==> src/rtl/game_pkg.sv <==
// Shared types and default timing constants for the key sequencer.
package game_pkg;

   // Sequencer FSM states
   typedef enum logic [2:0] {
      IDLE  = 3'd0,
      KEY   = 3'd1,
      KGAP  = 3'd2,
      ENTER = 3'd3,
      EGAP  = 3'd4,
      DONE  = 3'd5
   } seq_state_t;

   // One code symbol selects one of the four keys I1..I4
   typedef logic [1:0] sym_t;

   localparam int DEF_PULSE_W = 2;
   localparam int DEF_GAP_W   = 2;
   localparam int DEF_MAX_SYM = 7;

   function automatic int max_int(input int a, input int b);
      return (a > b) ? a : b;
   endfunction

   // Symbol s drives key bit s
   function automatic logic [3:0] sym_onehot(input sym_t s);
      return 4'b0001 << s;
   endfunction

endpackage

==> src/rtl/pulse_timer.sv <==
// Down-counter that times one pulse or gap: load a length, count down,
// and flag expiry on the last cycle of the interval.
import game_pkg::*;

module pulse_timer #(
   parameter int W = 2
) (
   input  logic         clk,
   input  logic         reset,
   input  logic         load,
   input  logic [W-1:0] len,
   output logic         expire
);

   logic [W-1:0] cnt;

   // Loading len-1 makes the interval exactly len cycles including the expiry cycle
   always_ff @(posedge clk or posedge reset) begin
      if (reset) begin
         cnt <= '0;
      end else if (load) begin
         cnt <= len - W'(1);
      end else if (cnt != '0) begin
         cnt <= cnt - W'(1);
      end
   end

   assign expire = (cnt == '0);

endmodule

==> src/rtl/key_sequencer.sv <==
// Buffers up to MAX_SYM key symbols and replays them as timed one-hot key
// pulses followed by an enter pulse.
// Optional feature: define SEQ_REPLAY_EN to keep the buffer after DONE so a
// further start replays the same code; otherwise the count clears in DONE.
import game_pkg::*;

module key_sequencer #(
   parameter int PULSE_W = DEF_PULSE_W,
   parameter int GAP_W   = DEF_GAP_W,
   parameter int MAX_SYM = DEF_MAX_SYM
) (
   input  logic       clk,
   input  logic       reset,
   input  logic       load,
   input  logic [1:0] load_sym,
   output logic       load_ready,
   input  logic       start,
   output logic       busy,
   output logic       done,
   output logic [3:0] key_out,
   output logic       enter_out,
   output logic [2:0] sym_count
);

   localparam int TMR_W = $clog2(max_int(PULSE_W, GAP_W) + 1);

   seq_state_t       state;
   logic [2:0]       idx;
   logic [2:0]       nxt_idx;
   logic             more_keys;
   sym_t             sym_buf [MAX_SYM];
   logic             start_acc;
   logic             load_acc;
   logic             tmr_load;
   logic [TMR_W-1:0] tmr_len;
   logic             expire;

   // Start in IDLE always wins over a simultaneous load
   assign start_acc  = start && (state == IDLE);
   assign load_ready = !busy && (int'(sym_count) < MAX_SYM);
   assign load_acc   = load && load_ready && !start_acc;
   assign nxt_idx    = idx + 3'd1;
   assign more_keys  = ({1'b0, nxt_idx} < {1'b0, sym_count});

   pulse_timer #(.W(TMR_W)) u_timer (
      .clk    (clk),
      .reset  (reset),
      .load   (tmr_load),
      .len    (tmr_len),
      .expire (expire)
   );

   // Reload the timer on every transition into a pulse or gap state
   always_comb begin
      tmr_load = 1'b0;
      tmr_len  = TMR_W'(PULSE_W);
      case (state)
         IDLE:  tmr_load = start;
         KEY: begin
            tmr_load = expire;
            tmr_len  = TMR_W'(GAP_W);
         end
         KGAP:  tmr_load = expire;
         ENTER: begin
            tmr_load = expire;
            tmr_len  = TMR_W'(GAP_W);
         end
         default: tmr_load = 1'b0;
      endcase
   end

   // Symbol storage, written at the current count on an accepted load
   always_ff @(posedge clk or posedge reset) begin
      if (reset) begin
         for (int i = 0; i < MAX_SYM; i++) begin
            sym_buf[i] <= '0;
         end
      end else if (load_acc) begin
         sym_buf[sym_count] <= load_sym;
      end
   end

   // Sequencer FSM with registered key/enter/busy/done outputs
   always_ff @(posedge clk or posedge reset) begin
      if (reset) begin
         state     <= IDLE;
         idx       <= '0;
         sym_count <= '0;
         key_out   <= '0;
         enter_out <= 1'b0;
         busy      <= 1'b0;
         done      <= 1'b0;
      end else begin
         done <= 1'b0;
         if (load_acc) begin
            sym_count <= sym_count + 3'd1;
         end
         case (state)
            IDLE: begin
               if (start) begin
                  busy <= 1'b1;
                  idx  <= '0;
                  if (sym_count != '0) begin
                     state   <= KEY;
                     key_out <= sym_onehot(sym_buf[0]);
                  end else begin
                     state     <= ENTER;
                     enter_out <= 1'b1;
                  end
               end
            end
            KEY: begin
               if (expire) begin
                  key_out <= '0;
                  state   <= KGAP;
               end
            end
            KGAP: begin
               if (expire) begin
                  if (more_keys) begin
                     idx     <= nxt_idx;
                     key_out <= sym_onehot(sym_buf[nxt_idx]);
                     state   <= KEY;
                  end else begin
                     enter_out <= 1'b1;
                     state     <= ENTER;
                  end
               end
            end
            ENTER: begin
               if (expire) begin
                  enter_out <= 1'b0;
                  state     <= EGAP;
               end
            end
            EGAP: begin
               if (expire) begin
                  done  <= 1'b1;
                  state <= DONE;
               end
            end
            DONE: begin
               busy  <= 1'b0;
               state <= IDLE;
`ifndef SEQ_REPLAY_EN
               sym_count <= '0;
`endif
            end
            default: state <= IDLE;
         endcase
      end
   end

endmodule

==> config.mk <==
export PLATFORM = ihp-sg13g2
export DESIGN_NAME = key_sequencer
export DESIGN_NICKNAME = d
export VERILOG_FILES = /design/src/rtl/game_pkg.sv /design/src/rtl/pulse_timer.sv /design/src/rtl/key_sequencer.sv
export SDC_FILE = /design/constraint.sdc
export NUM_CORES = 1
export LEC_CHECK = 0
export BUFFER_PORTS_ARGS = -buffer_cell sg13g2_buf_2
export CAP_MARGIN = 40
export CORE_MARGIN = 17
export CORE_UTILIZATION = 45
export CTS_CLUSTER_SIZE = 7
export DETAILED_ROUTE_END_ITERATION = 10
export SLEW_MARGIN = 25
export SYNTH_ARGS = -nofsm -noshare
export SYNTH_HDL_FRONTEND = slang
export SYNTH_SLANG_ARGS = --single-unit
==> constraint.sdc <==
create_clock -name clk -period 1.4 [get_ports clk]
set_input_delay 0 -clock clk [delete_from_list [all_inputs] [get_ports clk]]
set_output_delay 0 -clock clk [all_outputs]
set_load 0.01 [all_outputs]
==> results_dict.tcl <==
set metrics [dict create \
    yosysUniqueCellTypes 30 \
    synth_area_leaders "dfrbpq_1 (49%), mux2_1 (10%), nor2_1 (3.9%), a21oi_1 (3.7%), nor2b_1 (3.4%)" \
    setup_viol 0 \
    path_clk_slew_ns 0.04 \
    taps 0 \
    power_density_mw_per_mm2 968 \
    ir_drop_mv 6.21 \
    worstSetupPathType "flop to flop" \
    worst_r2r_path_depth 6 \
    ys_seq_area_share_pct 49.3 \
    worst_clock_skew_ns 0.00589 \
    num_rows 21 \
    io_pins 17 \
    syn_nets 189 \
    antennaDiodeCount 0 \
    vias_per_cell 6.67 \
    root_buffer "buf_4" \
    report.final.slew_viol_count 0 \
    dieArea_mm2 0.0139 \
    min_to "sym_buf[11]" \
    cp.arrival_ns 1.38 \
    dpl.hpwl_mm 4.11 \
    cts_tree "done" \
    cts_max_level 3 \
    cp.required_ns 1.50 \
    wire_per_inst_um 24.5 \
    antenna_found_initial 0 \
    core-area_mm2 0.00663 \
    num-fill-cells 376 \
    synth_top_area_share_pct 49.3 \
    routed-via-count 1460 \
    placed_cell_area_mm2 0.00333 \
    yosysWarnings 1 \
    synth_most_common_cell "dfrbpq_1" \
    max_slew_margin_pct 87.3 \
    worst_slew_pin_slew_ns 0.318 \
    port_buffers 16 \
    holdCritStartpoint "load_sym[1]" \
    hold_depth 2 \
    grt.overflow.total 0 \
    grt_setup_unrepaired "no" \
    hp-class "primary input to flop" \
    status "complete, no violations" \
    min_period_ns 1.28 \
    nets 227 \
    grt_pass1_wl_mm 8.73 \
    cts_buffers 9 \
    drt_drc_violations_left 0 \
    register_area_mm2 0.00157 \
    ant_nets 0 \
    netlist_area_mm2 0.00318 \
    drt_iter0_markers 91 \
    grt_usage_pct 5.75 \
    multi_input_area_mm2 0.00142 \
    area_growth_pct 9.98 \
    gp_congestion 0.508 \
    synth_seq_cells 32 \
    path_max_fanout 8 \
    firstDrtPassIters 4 \
    grt_max_degree 9 \
    wl_mm 5.37 \
    yosys-top-cells-count "dfrbpq_1 (32), mux2_1 (18), nor2_1 (17), a21oi_1 (13), nand2_1 (13)" \
    die_w_um 118 \
    layoutNonFillerInstCount 219 \
    reg2reg_slack_ns 0.12 \
    cts_buffer_depth 2 \
    cts.sink_count 32 \
    crit_path_start_kind "flop" \
    synth_top_flop_cell "dfrbpq_1" \
    r2r-end "key_out[3]" \
    avgSynthCellArea_um2 17.4 \
    clk_latency_ns 0.22 \
    r2r_start "sym_count[2]" \
    syn_inst 183 \
    drv_fanout 0 \
    end_kind "flop" \
    place_ws_ns 0.0957 \
    stdcell_area_mm2 0.00350 \
    fmax_ghz 0.779 \
    p_leak_nw 212 \
    die_y_um 118 \
    synth.largest_area_cell "dfrbpq_1" \
    tns_ns 0 \
    cts_resized 0 \
    initial_core_util_pct 48.0 \
    final_hold_viol_count 0 \
    final.period_utilization_pct 91.6 \
    placedCellCount 207 \
    cap_violations 0 \
    layout-drive-gt1-share_pct 14.6 \
    grt_pass1_vias 1505 \
    fin_ws_ns 0.117 \
]
-- critical path: stages (launching register included) --
cell and delay, ns:
dfrbpq_1 0.27, inv_2 0.10, a221oi_1 0.15, a22oi_1 0.17, o21ai_1 0.13, nand2_1 0.17
mux2_1 0.18
-- area by class of cell --
| cell class | instances | area share (%) |
|---|---|---|
| multi-input cells | 132 | 40.6 |
| clock buffers | 9 | 3.73 |
| repair buffers | 35 | 9.08 |
| flip-flops and latches | 32 | 44.8 |
| inverters | 11 | 1.76 |
-- timing repair --
action,CTS,global route
hold endpoints to repair,1,0
hold buffers,1,0
endpoints found under the setup margin,0,4
setup buffers,0,2
-- logic make-up (layout without fill, tap and decap cells) --
family,count (synthesis),count (layout),share of synthesized area (%)
and+or+nand+nor,76,76,21.1
DFF,32,32,49.3
xor gates and xnor gates,3,3,1.37
AOI/OAI and AO/OA,34,34,10.7
muxes,19,19,11.5
buffers and inverters,19,55,6.05
-- state kept, by name (all words and copies together), names as in the netlist --
signal and flops:
state 3, u_timer.cnt 2, done 1, enter_out 1, key_out 4, sym_buf 14
busy 1, sym_count 3, idx 3
-- through the flow --
stage,hold WS (ns),util [%],total power [W]
floorplan,0.119,-,0.00268
global placement,0.219,50.2,0.00291
detailed placement,0.215,50.2,0.00293
CTS,0.0193,52.4,0.00338
global route,0.0165,52.8,0.00358
finish,0.0236,52.8,0.00339
-- metal layers --
layer,global-route usage [%],up-vias,wire [µm]
Metal5,0,-,2
Metal3,9.54,31,2490
Metal2,14.0,686,2730
Metal4,0.0340,2,150
Metal1,-,741,-
-- how the worst max path moves through the flow --
stage	startpoint	slack, ns	end
2_1_floorplan	sym_count[1]	0.20	sym_buf[12]
3_3_place_gp	idx[0]	0.15	key_out[2]
3_5_place_dp	sym_count[2]	0.1	sym_buf[12]
4_1_cts	sym_count[2]	0.08	sym_buf[12]
5_1_grt	sym_count[2]	0.02	key_out[3]
6_report	sym_count[2]	0.12	key_out[3]
-- power breakdown --
| part | internal [W] | total [W] | switching [W] |
|---|---|---|---|
| Sequential | 0.00161 | 0.00175 | 0.000140 |
| Clock | 0.000235 | 0.000447 | 0.000212 |
| Combinational | 0.000545 | 0.00119 | 0.000641 |
| Total | 0.00239 | 0.00339 | 0.000993 |
-- cell usage in the layout, fill, tap and decap left out --
cell,count
nor2b_2,1
o21ai_1,11
a221oi_1,3
inv_1,10
buf_8,1
nor2b_1,12
nor2_2,1
nand2_1,13
inv_2,1
nor2_1,17
nand3_1,8
a21oi_1,13
or2_1,1
nand4_1,2
a22oi_1,5
mux2_1,18
buf_4,10
dlygate4sd3_1,1
buf_2,17
a21o_1,2
nor4_1,5
mux4_1,1
and2_1,3
or3_1,1
buf_1,15
nand2_2,1
dfrbpq_1,32
or4_1,1
xnor2_1,3
nor3_1,3
and3_1,2
nand2b_1,5
No activity file was read; power rests on OpenSTA's default activity.
